## src/rtl/paralelo_serial_param.sv

```systemverilog
// Parallel-to-serial converter on the bit clock: one-word hold buffer, idle/COM
// fill for empty slots and an idle preamble after every reset.
module paralelo_serial_param #(
  parameter int               WIDTH      = 8,
  parameter logic [WIDTH-1:0] IDLE_SYM   = 8'hBC,
  parameter int               MSB_FIRST  = 1,
  parameter int               INIT_IDLES = 4
) (
  input  logic             clk_32f,
  input  logic             reset,
  input  logic [WIDTH-1:0] data_in,
  input  logic             valid_in,
  output logic             ready_out,
  output logic             data_out,
  output logic             word_start,
  output logic             idle_out
);

  localparam int CNT_W  = $clog2(WIDTH);
  localparam int INIT_W = $clog2(INIT_IDLES + 1);
  localparam logic [CNT_W-1:0]  CNT_LAST = CNT_W'(WIDTH - 1);
  localparam logic [INIT_W-1:0] INIT_MAX = INIT_W'(INIT_IDLES);

  typedef enum logic {ST_INIT, ST_RUN} state_t;

  state_t             r_state, w_state_nxt;
  logic [CNT_W-1:0]   r_cnt;
  logic [INIT_W-1:0]  r_init_cnt;
  logic [WIDTH-1:0]   r_shift;
  logic [WIDTH-1:0]   r_hold_data;
  logic               r_hold_valid;

  logic               w_load, w_accept, w_init_inc, w_take_hold, w_bypass;
  logic               w_hold_wr, w_hold_valid_nxt, w_sym_idle;
  logic [WIDTH-1:0]   w_sym;

  function automatic logic first_bit(input logic [WIDTH-1:0] s);
    return (MSB_FIRST != 0) ? s[WIDTH-1] : s[0];
  endfunction

  function automatic logic [WIDTH-1:0] shift_rest(input logic [WIDTH-1:0] s);
    return (MSB_FIRST != 0) ? (s << 1) : (s >> 1);
  endfunction

  always_ff @(posedge clk_32f) begin
    if (reset) r_state <= ST_INIT;
    else       r_state <= w_state_nxt;
  end

  // Symbol selection at load edges; the INIT->RUN edge already uses RUN rules.
  always_comb begin
    w_load      = (r_cnt == CNT_LAST);
    w_accept    = valid_in & ready_out;
    w_state_nxt = r_state;
    w_sym       = IDLE_SYM;
    w_sym_idle  = 1'b1;
    w_init_inc  = 1'b0;
    w_take_hold = 1'b0;
    w_bypass    = 1'b0;
    if (w_load) begin
      if (r_state == ST_INIT && r_init_cnt < INIT_MAX) begin
        w_init_inc = 1'b1;
      end else begin
        w_state_nxt = ST_RUN;
        if (r_hold_valid) begin
          w_sym       = r_hold_data;
          w_sym_idle  = 1'b0;
          w_take_hold = 1'b1;
        end else if (w_accept) begin
          w_sym      = data_in;
          w_sym_idle = 1'b0;
          w_bypass   = 1'b1;
        end
      end
    end
    w_hold_wr        = w_accept & ~w_bypass;
    w_hold_valid_nxt = r_hold_valid;
    if (w_take_hold)    w_hold_valid_nxt = 1'b0;
    else if (w_hold_wr) w_hold_valid_nxt = 1'b1;
  end

  always_ff @(posedge clk_32f) begin
    if (reset) begin
      r_cnt        <= CNT_LAST;
      r_init_cnt   <= '0;
      r_hold_valid <= 1'b0;
      ready_out    <= 1'b0;
      data_out     <= 1'b0;
      word_start   <= 1'b0;
      idle_out     <= 1'b0;
    end else begin
      r_cnt        <= w_load ? '0 : r_cnt + 1'b1;
      if (w_init_inc) r_init_cnt <= r_init_cnt + 1'b1;
      r_hold_valid <= w_hold_valid_nxt;
      ready_out    <= ~w_hold_valid_nxt;
      word_start   <= w_load;
      if (w_load) begin
        data_out <= first_bit(w_sym);
        idle_out <= w_sym_idle;
      end else begin
        data_out <= first_bit(r_shift);
      end
    end
  end

  // Datapath: shift register keeps the not-yet-sent bits of the current symbol.
  always_ff @(posedge clk_32f) begin
    r_shift <= w_load ? shift_rest(w_sym) : shift_rest(r_shift);
    if (w_hold_wr) r_hold_data <= data_in;
  end

endmodule

```

## config.mk

```make
export PLATFORM = ihp-sg13g2
export DESIGN_NAME = paralelo_serial_param
export DESIGN_NICKNAME = d
export VERILOG_FILES = /design/src/rtl/paralelo_serial_param.sv
export SDC_FILE = /design/constraint.sdc
export NUM_CORES = 1
export LEC_CHECK = 0
export BUFFER_PORTS_ARGS = -buffer_cell sg13g2_buf_4
export CAP_MARGIN = 25
export CORE_MARGIN = 20
export CORE_UTILIZATION = 24
export DETAILED_ROUTE_END_ITERATION = 10
export PLACE_DENSITY = 0.4
export SETUP_SLACK_MARGIN = 0.02
export SYNTH_ARGS = -nofsm -noshare
export SYNTH_HDL_FRONTEND = slang
export SYNTH_SLANG_ARGS = --single-unit
```

## constraint.sdc

```tcl
create_clock -name clk_32f -period 1.2 [get_ports clk_32f]
set_input_delay 0.06 -clock clk_32f [delete_from_list [all_inputs] [get_ports clk_32f]]
set_output_delay 0.06 -clock clk_32f [all_outputs]
set_load 0.1 [all_outputs]
```

==> impl_metrics.env, run 1 <==
export IMPL_drcViolationCount=0
export IMPL_p_leak_nw=379
export IMPL_cts_sinks=27
export IMPL_cp_slowest_stage_delay_ns=0.23
export IMPL_cpMostUsedCell="nor2_1"
export IMPL_drtIter0Drc=13
export IMPL_drv_fanout=0
export IMPL_synthTopCellsByArea="dfrbpq_1, mux2_1, o21ai_1"
export IMPL_post_place_ws_ns=0.198
export IMPL_worstPathRequired_ns=1.28
export IMPL_track_usage=0.0295
export IMPL_start_util=0.252
export IMPL_pin_count=15
export IMPL_dp_cells=155
export IMPL_rows=24
export IMPL_post_cts_resized=0
export IMPL_ys_seq_elements=27
export IMPL_vdd_drop_max_uv=4550
export IMPL_critPathLaunchType="register"
export IMPL_drive_gt1_frac=0.146
export IMPL_via_count=815
export IMPL_synthDistinctLibCells=23
export IMPL_yosys_most_used_dff="dfrbpq_1"
export IMPL_status="complete, no violations"
export IMPL_nNetsFinal=174
export IMPL_endpoint="ready_out"
export IMPL_drtAntennaViolNets=0
export IMPL_synth_most_common_cell="dfrbpq_1"
export IMPL_ff2ff_path_depth=6
export IMPL_die_h_um=135
export IMPL_diodes=0
export IMPL_synth_area_sq_um=2160
export IMPL_viasPerCell=4.97
export IMPL_chipWidth_um=135
export IMPL_cts_tree="done"
export IMPL_tightest_slew_ns=0.255
export IMPL_grt_setup_unrepaired="false"
export IMPL_min_path_type="in -> reg"
export IMPL_dpl_hpwl_um=2640
export IMPL_grt_max_degree=9
export IMPL_numCtsBuffers=5
export IMPL_setup_ws_ns=0.187
export IMPL_fin_crit_ns=1.01
export IMPL_grt_pass1_vias=945
export IMPL_syn_inst=113
export IMPL_pwr_density_cell_nw_per_um2=776
export IMPL_fmax_mhz=987
export IMPL_reg2reg_from="r_cnt[0]"
export IMPL_fin_crit_sh=0.844
export IMPL_root_buffer="buf_4"
export IMPL_timing_critical_path_cells="nand3_1, buf_1, nor2_1, buf_1, nor2_1, nor2_1"
export IMPL_gr_total_overflow=0
export IMPL_core_area_sq_um=8580
export IMPL_final_cells=164
export IMPL_cts_hold_buf=1
export IMPL_ff2ff_setup_slack_ns=0.19
export IMPL_max_slew_margin=0.898
export IMPL_avgRoutedWirePerCell_um=20.6
export IMPL_yosysTopAreaCell="dfrbpq_1"
export IMPL_timing_worst_setup_path_type="reg -> reg"
export IMPL_synth_common_cells="dfrbpq_1, nor2_1, o21ai_1, inv_1, mux2_1"
export IMPL_worstPathMaxFanout=6
export IMPL_path_clk_slew_ns=0.05
export IMPL_avgSynthCellArea_sq_um=19.1
export IMPL_ys_warn_count=1
export IMPL_synth_seq_area_share=0.613
export IMPL_cp_end_kind="register"
export IMPL_slew_violations=0
export IMPL_setup_viol=0
export IMPL_antenna_found_initial=0
export IMPL_tns_ns=0
export IMPL_globalplace_congestion=0.485
export IMPL_area_delta_synth_final_pct=23.6
export IMPL_portBuffers=14
export IMPL_cts_setup_buffers=0
export IMPL_setup_worst_path_start="r_cnt[0]"
export IMPL_critical_path_slowest_cell="dfrbpq_1"
export IMPL_clock_path_buffers=2
export IMPL_drt_total_wl_um=3380
export IMPL_dr_pass1_iters=3
export IMPL_die_area_sq_um=18200
export IMPL_arrival_ns=1.09
export IMPL_timing_hold_violations_final=0
export IMPL_r2r_end="ready_out"
export IMPL_htreeDepth=2
export IMPL_grt_pass1_wl_um=5610
export IMPL_maxCapViolations=0
export IMPL_synth_top_area_frac=0.613
export IMPL_taps=0
export IMPL_finClkSkew_ns=0.00477
export IMPL_clock_latency_ns=0.20
[stage by stage]
step	power (mW)	area [sq um]	hold slack [ns]	util
finish	2.07	2670	0.0502	0.311
global route	2.16	2670	0.0293	0.311
CTS	2.10	2670	0.0393	0.311
detailed placement	1.72	2560	0.214	0.298
global placement	1.72	2560	0.211	0.298
floorplan	1.63	2350	0.189	-
[routing by layer]
layer | up-vias | routed length [um] | track usage
Metal1 | 472 | - | -
Metal2 | 340 | 1790 | 0.0706
Metal3 | 3 | 1570 | 0.0498
Metal4 | 0 | 20 | 0
Metal5 | - | 0 | 0
[registers in the layout, indices dropped and copies added, names as in the netlist]
name and cells:
r_cnt 3, idle_out 1, r_state 1, word_start 1, data_out 1, r_init_cnt 3, r_hold_valid 1, r_shift 7
ready_out 1, r_hold_data 8
[worst min path at each step]
stage	startpoint	end	slack, ns	cells after the start
2_1_floorplan	data_in[0]	r_hold_data[0]	0.19	1
3_3_place_gp	reset	r_init_cnt[2]	0.21	2
3_5_place_dp	reset	r_init_cnt[2]	0.21	2
4_1_cts	data_in[2]	r_hold_data[2]	0.04	2
5_1_grt	data_in[0]	r_hold_data[0]	0.03	2
6_report	data_in[2]	r_hold_data[2]	0.05	2
[cells in the final DEF (no fill, tap or decap), types with 3 or more instances in the layout]
master,instances
nand2b_1,5
o21ai_1,10
nand2_1,6
a22oi_1,6
nor2_1,10
buf_1,9
tiehi,27
mux2_1,8
nor3_1,3
a21oi_1,3
buf_4,19
nand3_1,5
inv_1,10
or2_1,5
dfrbpq_1,26
[critical path: cells and delay by family (launching register included)]
| kind | cells | cell delay (ns) |
|---|---|---|
| flops | 1 | 0.23 |
| simple gates | 4 | 0.38 |
| buf+inv | 2 | 0.29 |
[kinds of logic (layout without fill, tap and decap cells)]
family | Yosys count | count (layout) | share of synthesized area
XOR/XNOR | 3 | 3 | 0.0202
other | 1 | 27 | 0.00336
AO/OA/AOI/OAI | 20 | 20 | 0.0915
multiplexers | 8 | 8 | 0.0672
flip-flops | 27 | 27 | 0.613
AND/OR/NAND/NOR | 40 | 40 | 0.162
buffers and inverters | 14 | 39 | 0.0429
[final cells by class]
cell class	instances	area, sq um
clock inverters	1	5.44
repair buffers	22	270
tie cells	27	196
clock buffers	7	87.1
multi-input cells	71	737
fillers	574	5910
flip-flops and latches	27	1320
inverters	9	49.0
[where the power goes]
part | total, mW | switching, mW | internal, mW
Combinational | 0.278 | 0.149 | 0.130
Clock | 0.374 | 0.198 | 0.176
Sequential | 1.42 | 0.0459 | 1.37
Total | 2.07 | 0.393 | 1.68
(Power assumes the default switching activity.)
==> run 2, diff against run 1 <==
==> constraint.sdc (replaced) <==
create_clock -name clk_32f -period 0.97 [get_ports clk_32f]
set_input_delay 0.0485 -clock clk_32f [delete_from_list [all_inputs] [get_ports clk_32f]]
set_output_delay 0.0485 -clock clk_32f [all_outputs]
set_load 0.1 [all_outputs]
==> impl_metrics.env, run 2 (synthesis results as in run 1) <==
export IMPL_start_util=0.252
export IMPL_drive_gt1_frac=0.175
export IMPL_reg2reg_from="r_cnt[1]"
export IMPL_track_usage=0.0289
export IMPL_core_area_sq_um=8580
export IMPL_taps=0
export IMPL_drcViolationCount=0
export IMPL_diodes=0
export IMPL_path_clk_slew_ns=0.05
export IMPL_tightest_slew_ns=0.138
export IMPL_route_metal4_wl_um=3
export IMPL_timing_worst_setup_path_type="reg -> reg"
export IMPL_max_slew_margin=0.945
export IMPL_largest_reg_flops=8
export IMPL_dpl_hpwl_um=2690
export IMPL_viasPerCell=4.81
export IMPL_drtAntennaViolNets=0
export IMPL_fin_crit_ns=0.867
export IMPL_area_delta_synth_final_pct=27.3
export IMPL_drv_fanout=0
export IMPL_dp_cells=160
export IMPL_timing_hold_violations_final=0
export IMPL_avgRoutedWirePerCell_um=20.1
export IMPL_worstPathRequired_ns=1.04
export IMPL_p_total_mw=2.58
export IMPL_clock_path_buffers=2
export IMPL_numCtsBuffers=5
export IMPL_metal3_usage=0.0486
export IMPL_finClkSkew_ns=0.00531
export IMPL_arrival_ns=0.94
export IMPL_grt_max_degree=9
export IMPL_rows=24
export IMPL_setup_worst_path_start="r_cnt[1]"
export IMPL_slew_violations=0
export IMPL_gr_total_overflow=0
export IMPL_top_usage_layer="Metal2"
export IMPL_cts_tree="done"
export IMPL_grtUsagemetal2=0.0693
export IMPL_critPathLaunchType="register"
export IMPL_wl_metal2_um=1870
export IMPL_pwr_density_cell_nw_per_um2=940
export IMPL_chipWidth_um=135
export IMPL_holdCritStartpoint="data_in[1]"
export IMPL_pin_count=15
export IMPL_vdd_drop_max_uv=4050
export IMPL_fin_crit_sh=0.894
export IMPL_die_h_um=135
export IMPL_via_count=823
export IMPL_fmax_mhz=1150
export IMPL_antenna_found_initial=0
export IMPL_globalplace_congestion=0.471
export IMPL_clock_latency_ns=0.20
export IMPL_final_cells=171
export IMPL_min_path_type="in -> reg"
export IMPL_p_leak_nw=375
export IMPL_htreeDepth=2
export IMPL_maxCapViolations=0
export IMPL_nNetsFinal=181
export IMPL_top_regs="r_hold_data x8, r_shift x7"
export IMPL_grt_pass1_vias=954
export IMPL_postPlaceCellArea_sq_um=2600
export IMPL_drt_total_wl_um=3440
export IMPL_final_area_sq_um=2750
export IMPL_worstPathMaxFanout=4
export IMPL_ff2ff_path_depth=5
export IMPL_setup_viol=0
export IMPL_cts_sinks=27
export IMPL_final_common_cell="tiehi"
export IMPL_root_buffer="buf_4"
export IMPL_nFillCells=577
export IMPL_status="complete, no violations"
export IMPL_final_cell_mix="tiehi, dfrbpq_1, buf_4"
export IMPL_die_area_sq_um=18200
export IMPL_portBuffers=14
export IMPL_tns_ns=0
export IMPL_drtIter0Drc=31
export IMPL_metal3WireLength_um=1570
export IMPL_cp_end_kind="register"
export IMPL_grt_pass1_wl_um=5540
export IMPL_r2r_end="r_init_cnt[1]"
export IMPL_ff2ff_setup_slack_ns=0.10
export IMPL_grtUsagemetal4=0
export IMPL_dr_pass1_iters=3
export IMPL_grt_setup_unrepaired="false"
export IMPL_registers_top_by_ff_count="r_hold_data"
export IMPL_endpoint="r_init_cnt[1]"
==> run 2: how the worst min path moves through the flow <==
stage                      to  slack [ns]  cells after the start
2_1_floorplan  r_hold_data[0]        0.18                      1
3_3_place_gp       word_start        0.20                      2
3_5_place_dp       word_start        0.20                      2
4_1_cts        r_hold_data[1]        0.03                      2
5_1_grt        r_hold_data[1]        0.02                      2
6_report       r_hold_data[1]        0.04                      2
==> run 2: report_power, final <==
part           internal, mW  switching, mW
Combinational         0.181          0.197
Clock                 0.217          0.242
Sequential             1.70         0.0491
Total                  2.10          0.488
==> run 2: routing by layer <==
metal | share of wire | vias to the layer above
Metal1 | - | 485
Metal4 | 0.00087 | 0
Metal3 | 0.45 | 2
Metal2 | 0.54 | 336
Metal5 | 0 | -
==> run 2: per-stage QoR <==
step                setup slack [ns]  hold WS, ns   util
floorplan                    -0.0116        0.178      -
global placement              0.0317        0.201  0.303
detailed placement            0.0229        0.200  0.303
CTS                           0.0235       0.0270  0.317
global route                  0.0211       0.0185  0.320
finish                         0.103       0.0380  0.320
==> run 2: cell type report <==
cell class	count	area (sq um)	area share
Timing Repair Buffer	29	350	0.127
Inverter	9	49.0	0.0178
Clock buffer	7	87.1	0.0317
Multi-Input combinational cell	71	737	0.268
Clock inverter	1	5.44	0.00198
Sequential cell	27	1320	0.482
Tie cell	27	196	0.0713
==> run 2: timing repair <==
item,4_1_cts,5_1_grt
hold buffers,1,0
resized for setup,0,4
setup endpoints to repair,4,14
pin swaps,1,2
setup buffers,1,1
endpoints found under the hold margin,2,0
==> run 2: critical path, cell delays in order, from the launching register on <==
cell and delay (ns):
dfrbpq_1 0.20, buf_1 0.10, and3_2 0.17, nand3_1 0.10
xor2_1 0.12, nor2_1 0.06
